File: src/rtl/pipe_pkg.sv
// Shared types and constants for the pipeline hazard/forwarding controller.
package pipe_pkg;

  localparam int unsigned FWD_RF = 0;
  localparam logic [4:0]  X0     = 5'd0;

  typedef struct packed {
    logic       valid;
    logic [4:0] rd;
    logic       regwrt;
    logic       isload;
  } stage_rec_t;

endpackage

File: src/rtl/hazard_match.sv
// Priority search over post-EX writer records for one source register.
module hazard_match
  import pipe_pkg::*;
#(
  parameter int unsigned STAGES     = 2,
  parameter int unsigned LOAD_STAGE = 2,
  parameter int unsigned SEL_W      = $clog2(STAGES + 1)
) (
  input  stage_rec_t [STAGES-1:0] i_recs,
  input  logic [4:0]              i_src,
  input  logic                    i_use,
  output logic                    o_hit,
  output logic                    o_ready,
  output logic [SEL_W-1:0]        o_k
);

  // Index 0 holds stage 1; the first hit wins so younger records shadow older ones.
  always_comb begin
    o_hit   = 1'b0;
    o_ready = 1'b0;
    o_k     = SEL_W'(FWD_RF);
    for (int unsigned i = 0; i < STAGES; i++) begin
      if (!o_hit && i_use && i_recs[i].valid && i_recs[i].regwrt &&
          i_recs[i].rd == i_src && i_recs[i].rd != X0) begin
        o_hit   = 1'b1;
        o_ready = !i_recs[i].isload || ((i + 1) >= LOAD_STAGE);
        o_k     = SEL_W'(i + 1);
      end
    end
  end

endmodule

File: src/rtl/pipe_hazard_ctrl.sv
// Hazard and forwarding controller: writer record shift, forwarding selects, stall/flush and stall counter.
module pipe_hazard_ctrl
  import pipe_pkg::*;
#(
  parameter int unsigned STAGES     = 2,
  parameter int unsigned LOAD_STAGE = 2,
  parameter int unsigned SEL_W      = $clog2(STAGES + 1)
) (
  input  logic             i_clk,
  input  logic             i_reset,
  input  logic             i_ex_valid,
  input  logic [4:0]       i_ex_rd,
  input  logic             i_ex_regwrt,
  input  logic             i_ex_isload,
  input  logic [4:0]       i_ex_rs1,
  input  logic [4:0]       i_ex_rs2,
  input  logic             i_ex_use_rs1,
  input  logic             i_ex_use_rs2,
  input  logic             i_ex_redirect,
  input  logic             i_ex_mc_busy,
  output logic [SEL_W-1:0] o_fwd_sel1,
  output logic [SEL_W-1:0] o_fwd_sel2,
  output logic             o_stall,
  output logic             o_flush,
  output logic [31:0]      o_stall_cnt
);

  stage_rec_t [STAGES-1:0] r_recs;
  logic [31:0]             r_stall_cnt;

  logic             w_hit1, w_rdy1, w_hit2, w_rdy2;
  logic [SEL_W-1:0] w_k1, w_k2;
  logic             w_hazard;

  hazard_match #(
    .STAGES    (STAGES),
    .LOAD_STAGE(LOAD_STAGE),
    .SEL_W     (SEL_W)
  ) u_match_rs1 (
    .i_recs (r_recs),
    .i_src  (i_ex_rs1),
    .i_use  (i_ex_use_rs1),
    .o_hit  (w_hit1),
    .o_ready(w_rdy1),
    .o_k    (w_k1)
  );

  hazard_match #(
    .STAGES    (STAGES),
    .LOAD_STAGE(LOAD_STAGE),
    .SEL_W     (SEL_W)
  ) u_match_rs2 (
    .i_recs (r_recs),
    .i_src  (i_ex_rs2),
    .i_use  (i_ex_use_rs2),
    .o_hit  (w_hit2),
    .o_ready(w_rdy2),
    .o_k    (w_k2)
  );

  always_comb begin
    w_hazard   = (w_hit1 && !w_rdy1) || (w_hit2 && !w_rdy2);
    o_stall    = 1'b0;
    o_flush    = 1'b0;
    o_fwd_sel1 = SEL_W'(FWD_RF);
    o_fwd_sel2 = SEL_W'(FWD_RF);
    if (!i_reset) begin
      o_stall = w_hazard || i_ex_mc_busy;
      o_flush = i_ex_redirect && !o_stall;
      if (w_hit1 && w_rdy1) o_fwd_sel1 = w_k1;
      if (w_hit2 && w_rdy2) o_fwd_sel2 = w_k2;
    end
  end

  always_ff @(posedge i_clk) begin
    if (i_reset) begin
      r_recs      <= '0;
      r_stall_cnt <= '0;
    end else begin
      // A stall freezes EX, so a bubble enters stage 1 in place of the held instruction.
      if (o_stall) r_recs[0] <= '0;
      else         r_recs[0] <= '{valid: i_ex_valid, rd: i_ex_rd, regwrt: i_ex_regwrt, isload: i_ex_isload};
      for (int unsigned k = 1; k < STAGES; k++) r_recs[k] <= r_recs[k-1];
      if (o_stall && r_stall_cnt != '1) r_stall_cnt <= r_stall_cnt + 32'd1;
    end
  end

  assign o_stall_cnt = r_stall_cnt;

endmodule

File: config.mk
export PLATFORM = asap7
export DESIGN_NAME = pipe_hazard_ctrl
export DESIGN_NICKNAME = d
export VERILOG_FILES = /design/src/rtl/pipe_pkg.sv /design/src/rtl/hazard_match.sv /design/src/rtl/pipe_hazard_ctrl.sv
export SDC_FILE = /design/constraint.sdc
export NUM_CORES = 1
export LEC_CHECK = 0
export ABC_AREA = 1
export BUFFER_PORTS_ARGS = -buffer_cell BUFx4_ASAP7_75t_R
export CAP_MARGIN = 20
export CORE_MARGIN = 1
export CORE_UTILIZATION = 37
export CORNER = TC
export CTS_CLUSTER_SIZE = 10
export DETAILED_ROUTE_END_ITERATION = 10
export SETUP_SLACK_MARGIN = 2.0
export SLEW_MARGIN = 20
export SYNTH_ARGS = -nofsm -noshare
export SYNTH_HDL_FRONTEND = slang
export SYNTH_HIERARCHICAL = 1
export SYNTH_MINIMUM_KEEP_SIZE = 0
export SYNTH_SLANG_ARGS = --single-unit
export TNS_END_PERCENT = 1
File: constraint.sdc
# times in ps, capacitances in fF
create_clock -name i_clk -period 548 [get_ports i_clk]
set_input_delay 82.2 -clock i_clk [delete_from_list [all_inputs] [get_ports i_clk]]
set_output_delay 82.2 -clock i_clk [all_outputs]
set_load 1 [all_outputs]
==> results_dict.tcl, run 1 <==
set metrics [dict create \
    grt_pass1_wl_um 1760 \
    die_w_um 14.0 \
    power_w 0.000209 \
    die_area_um2 195 \
    drv_cap 0 \
    fp-row-count 44 \
    clk_path_buf_depth 2 \
    drtAntennaViolNets 0 \
    die_h_um 14.0 \
    hpwl_um 903 \
    synthToLayoutAreaGrowth_pct 17.9 \
    fin_nets 545 \
    critPathCaptureType "output pin" \
    crit_chain "INVx1, NOR2x1, AND2x2, OAI21x1, NAND3x2, NAND2x2, NAND2x2, INVx1, NAND2x2, AOI21x1, BUFx4" \
    start_util_pct 37.4 \
    crit_type "flip-flop to output pin" \
    crit_arrival_ps 411 \
    power_density_nw_per_um2 3350 \
    cpPeakStageDelay_ps 60 \
    n_antenna_cell 0 \
    cts-hold-fix-buffers 0 \
    overflow 0 \
    clkTransAtPathRegs_ps 29 \
    io_pins 62 \
    finalCriticalPeriod_ps 493 \
    clock_latency_ps 61 \
    drc 0 \
    cts_made_buffers 5 \
    crit_path_frequent_cell "NAND2x2" \
    worst_pin_slew_ps 133 \
    cp-start-kind "flip-flop" \
    slew_viol_final 0 \
    dr.pass1.iters 4 \
    synthCells 458 \
    hold_violations 0 \
    synth.avg_cell_area_um2 0.116 \
    tritoncts "done" \
    synth_area_um2 53.0 \
    multi_input_area_um2 34.7 \
    cp_max_fo 10 \
    period_share_pct 90.0 \
    portBuffers 61 \
    setup_viol 0 \
    p_leak_nw 53.7 \
    synth_nets 482 \
    ff_latch_area_um2 13.7 \
    slew_headroom_pct 58.5 \
    clock-sinks 47 \
    grt_usage_pct 7.19 \
    peakVddDrop_mv 1.43 \
    status "complete, no violations" \
    drt_iter0_markers 44 \
    wl_per_cell_um 1.80 \
    critPathSlowestCell "DFFHQNx1" \
    cts_resized 0 \
    critPathRequiredTime_ps 466 \
    vias 3659 \
    routed_wl_um 1100 \
    grt_pass1_vias 3545 \
    core_um2 142 \
    gp_congestion 0.551 \
    setup_tns_ps 0 \
    yosysWarnings 34 \
    grt_max_degree 27 \
    drive_gt1_share_pct 27.0 \
    viasPerCell 6.00 \
    grt_setup_unrepaired "false" \
    postCtsSetupRepairBufs 0 \
    timing.fmax_mhz 2030 \
    fillers 763 \
    cts_root_buffer "BUFx4" \
    holdCritPathClass "primary input to flip-flop" \
    h-tree-depth 2 \
    skew_ps 4.77 \
]
==> per-stage QoR <==
step                      setup WS [ps]  cell area [µm²]  cells  utilization (%)  hold slack (ps)
after floorplan                     139             53.0    458                -             53.0
after global placement             88.8             61.3    602             43.3             54.5
after detailed placement           83.1             61.3    602             43.3             54.7
after CTS                          53.7             62.5    610             44.1             40.8
after global routing               38.3             62.5    610             44.1             38.3
final                              54.6             62.5    610             44.1             42.2
==> layout by cell type (no fill, tap or decap), drive strengths merged <==
master  count
INV        86
XOR2        6
AND4       16
AND3        8
OR3         1
DFFHQN     47
NAND2      65
NOR3        8
NAND3      14
BUF        71
OA21        5
XNOR2      14
AND2       17
AOI21      25
NOR2      103
OAI21      28
AO21        7
OR2         1
==> critical path, delay by kind of cell (launching register included) <==
family                 cells  cell delay [ps]
AO/OA/AOI/OAI              2               77
buffers and inverters      3               96
AND/OR/NAND/NOR            6              114
flip-flops                 1               60
==> state kept, by name, indices dropped and copies added, names as in the netlist <==
| name | cells |
|---|---|
| r_recs | 15 |
| o_stall_cnt | 32 |
==> layer usage <==
metal	GRT usage (%)	vias to the layer above	wire, µm
M1	-	1514	-
M2	16.1	1946	457
M3	14.5	156	531
M4	2.45	43	76
M5	1.79	0	29
M6	0	0	0
M7	0	-	0
==> final timing paths <==
check / startpoint / endpoint / slack (ps) / cells past startpoint
worst min register to register: r_recs[4] / r_recs[12] / 53 / 1
worst max register to register: r_recs[2] / o_stall_cnt[21] / 86 / 16
worst min-delay path: i_ex_valid / r_recs[7] / 42 / 2
worst max-delay path: r_recs[2] / o_stall / 55 / 11
==> final cells by class <==
class / count / share of cell area (%)
Clock buffer: 7 / 1.70
Clock inverter: 1 / 0.163
Inverter: 85 / 6.25
Multi-Input combinational cell: 318 / 55.5
Sequential cell: 47 / 21.9
Tap cell: 88 / 4.11
Timing Repair Buffer: 64 / 10.4
==> where the power goes <==
group	internal (W)	switching [W]
Combinational	0.0000134	0.0000168
Sequential	0.000102	0.00000105
Clock	0.0000392	0.0000366
Total	0.000155	0.0000545
(Power assumes the default switching activity.)
==> run 2: changes to the inputs <==
CORE_MARGIN = 1.5   (was 1)
==> run 2 against run 1 <==
Compared with the run above:
- hold slack improved by 0.60 ps
- sequential power about the same
- wire length grew 5.3%
- critical path type unchanged
- global-route usage shrank 0.87 points
- register-to-register slack worse by 6 ps
- critical path depth did not move
- final area up 0.44%
- via count up 0.68%
- die area increased by 15%
- non-clock buffer count down 1
==> results_dict.tcl, run 2 (same netlist as run 1, synthesis figures left out) <==
set metrics [dict create \
    power_w 0.000229 \
    clkTransAtPathRegs_ps 28 \
    postCtsSetupRepairBufs 0 \
    cts_made_buffers 5 \
    grt_pass1_vias 3506 \
    fp-row-count 43 \
    setup_viol 0 \
    drv_cap 0 \
    holdCritPathClass "primary input to flip-flop" \
    hold_violations 0 \
    core_um2 139 \
    final_cell_mix "92 x NOR2x1, 74 x INVx1, 66 x BUFx4" \
    skew_ps 3.82 \
    cts-hold-fix-buffers 0 \
    p_leak_nw 54.3 \
    tritoncts "done" \
    clk_path_buf_depth 2 \
    io_pins 62 \
    hold_ws_ps 42.8 \
    cts_resized 0 \
    final_common_cell "NOR2x1" \
    grt_max_degree 20 \
    hpwl_um 964 \
    overflow 0 \
    synthToLayoutAreaGrowth_pct 18.4 \
    die_h_um 15.0 \
    intPower_w 0.000176 \
    gp_congestion 0.558 \
    grt_usage_pct 6.32 \
    period_share_pct 91.4 \
    finalCriticalPeriod_ps 501 \
    crit_type "flip-flop to output pin" \
    grt_setup_unrepaired "false" \
    critPathRequiredTime_ps 466 \
    crit_chain "INVx1, NOR2x1, AND2x2, OAI21x1, NAND3x2, NAND2x2, NAND2x2, INVx1, AOI21x1, AOI21x1, BUFx4" \
    vias 3684 \
    drt_iter0_markers 77 \
    p_clk_share_pct 41.9 \
    switching_share_pct 23.4 \
    drc 0 \
    crit_arrival_ps 418 \
    largest_register_ffs 32 \
    status "complete, no violations" \
    n_antenna_cell 0 \
    critPathCaptureType "output pin" \
    wl_per_cell_um 1.90 \
    peakVddDrop_mv 1.58 \
    cts_root_buffer "BUFx4" \
    grt_pass1_wl_um 1810 \
    portBuffers 61 \
    fillers 754 \
    die_area_um2 224 \
    hold_depth 2 \
    fin_nets 544 \
    drive_gt1_share_pct 26.9 \
    cp-start-kind "flip-flop" \
    cp_max_fo 10 \
    clock-sinks 47 \
    dr.pass1.iters 4 \
    setup_tns_ps 0 \
    h-tree-depth 2 \
    drtAntennaViolNets 0 \
    worst_pin_slew_ps 133 \
    slew_viol_final 0 \
    critPathSlowestCell "DFFHQNx1" \
    routed_wl_um 1150 \
    viasPerCell 6.07 \
    timing.fmax_mhz 2000 \
    cpPeakStageDelay_ps 60 \
    start_util_pct 38.3 \
    power.net_switching_w 0.0000536 \
    clock_latency_ps 60 \
    die_w_um 15.0 \
    power_density_nw_per_um2 3650 \
    worst-r2r-cell-count 16 \
    p_comb_share_pct 13.1 \
    slew_headroom_pct 58.6 \
    pwr-share-seq_pct 45.0 \
]
-- run 2: changes by cell type in the layout (fill, tap and decap cells not counted) --
cell    before  now
BUFx3        3    2
INVx5        1    0
BUFx10       0    1
BUFx24       1    2
BUFx4f       1    0
-- run 2: power by group through the flow --
stage / logic (W) / clock network [W] / registers, W
2_1_floorplan: 0.0000221 / 0 / 0.000108
3_3_place_gp: 0.0000301 / 0 / 0.000108
3_5_place_dp: 0.0000302 / 0 / 0.000108
4_1_cts: 0.0000303 / 0.0000975 / 0.000103
5_1_grt: 0.0000314 / 0.000100 / 0.000103
6_report: 0.0000300 / 0.0000961 / 0.000103
-- run 2: metrics by stage --
| step | setup slack, ps | cells | area (µm²) | utilization, % |
|---|---|---|---|---|
| after floorplan | 139 | 458 | 53.0 | - |
| after global placement | 80.2 | 599 | 61.2 | 44.2 |
| after detailed placement | 75.7 | 599 | 61.2 | 44.2 |
| after CTS | 43.5 | 607 | 62.8 | 45.3 |
| after global routing | 25.6 | 607 | 62.8 | 45.3 |
| final | 47.4 | 607 | 62.8 | 45.3 |
-- run 2: worst max-delay path, delay by kind of cell (launching register included) --
| kind | cells | cell delay, ps |
|---|---|---|
| AOI/OAI and AO/OA | 3 | 112 |
| buffers and inverters | 3 | 91 |
| DFF | 1 | 60 |
| and+or+nand+nor | 5 | 91 |
-- run 2: worst paths after layout --
kind | startpoint | to | slack [ps]
min reg2reg | r_recs[2] | r_recs[10] | 54
max reg2reg | r_recs[5] | o_stall_cnt[17] | 80
min | i_ex_rd[0] | r_recs[2] | 43
max | r_recs[5] | o_stall | 47
-- run 2: area by class of cell --
cell class / instances / area, µm² / area share, %
Clock buffer: 8 / 1.59 / 2.53
Inverter: 85 / 3.91 / 6.23
Multi-Input combinational cell: 318 / 34.7 / 55.2
Sequential cell: 47 / 13.7 / 21.8
Tap cell: 86 / 2.51 / 4.00
Timing Repair Buffer: 63 / 6.40 / 10.2
-- run 2: layer usage --
metal	share of wire (%)	global-route usage (%)	up-vias	routed length (µm)
M7	0	0	-	0
M6	0	0	0	0
M5	3.1	2.02	0	36
M4	6.9	1.93	44	79
M3	46	12.1	177	534
M2	44	14.8	1950	503
M1	-	-	1513	-
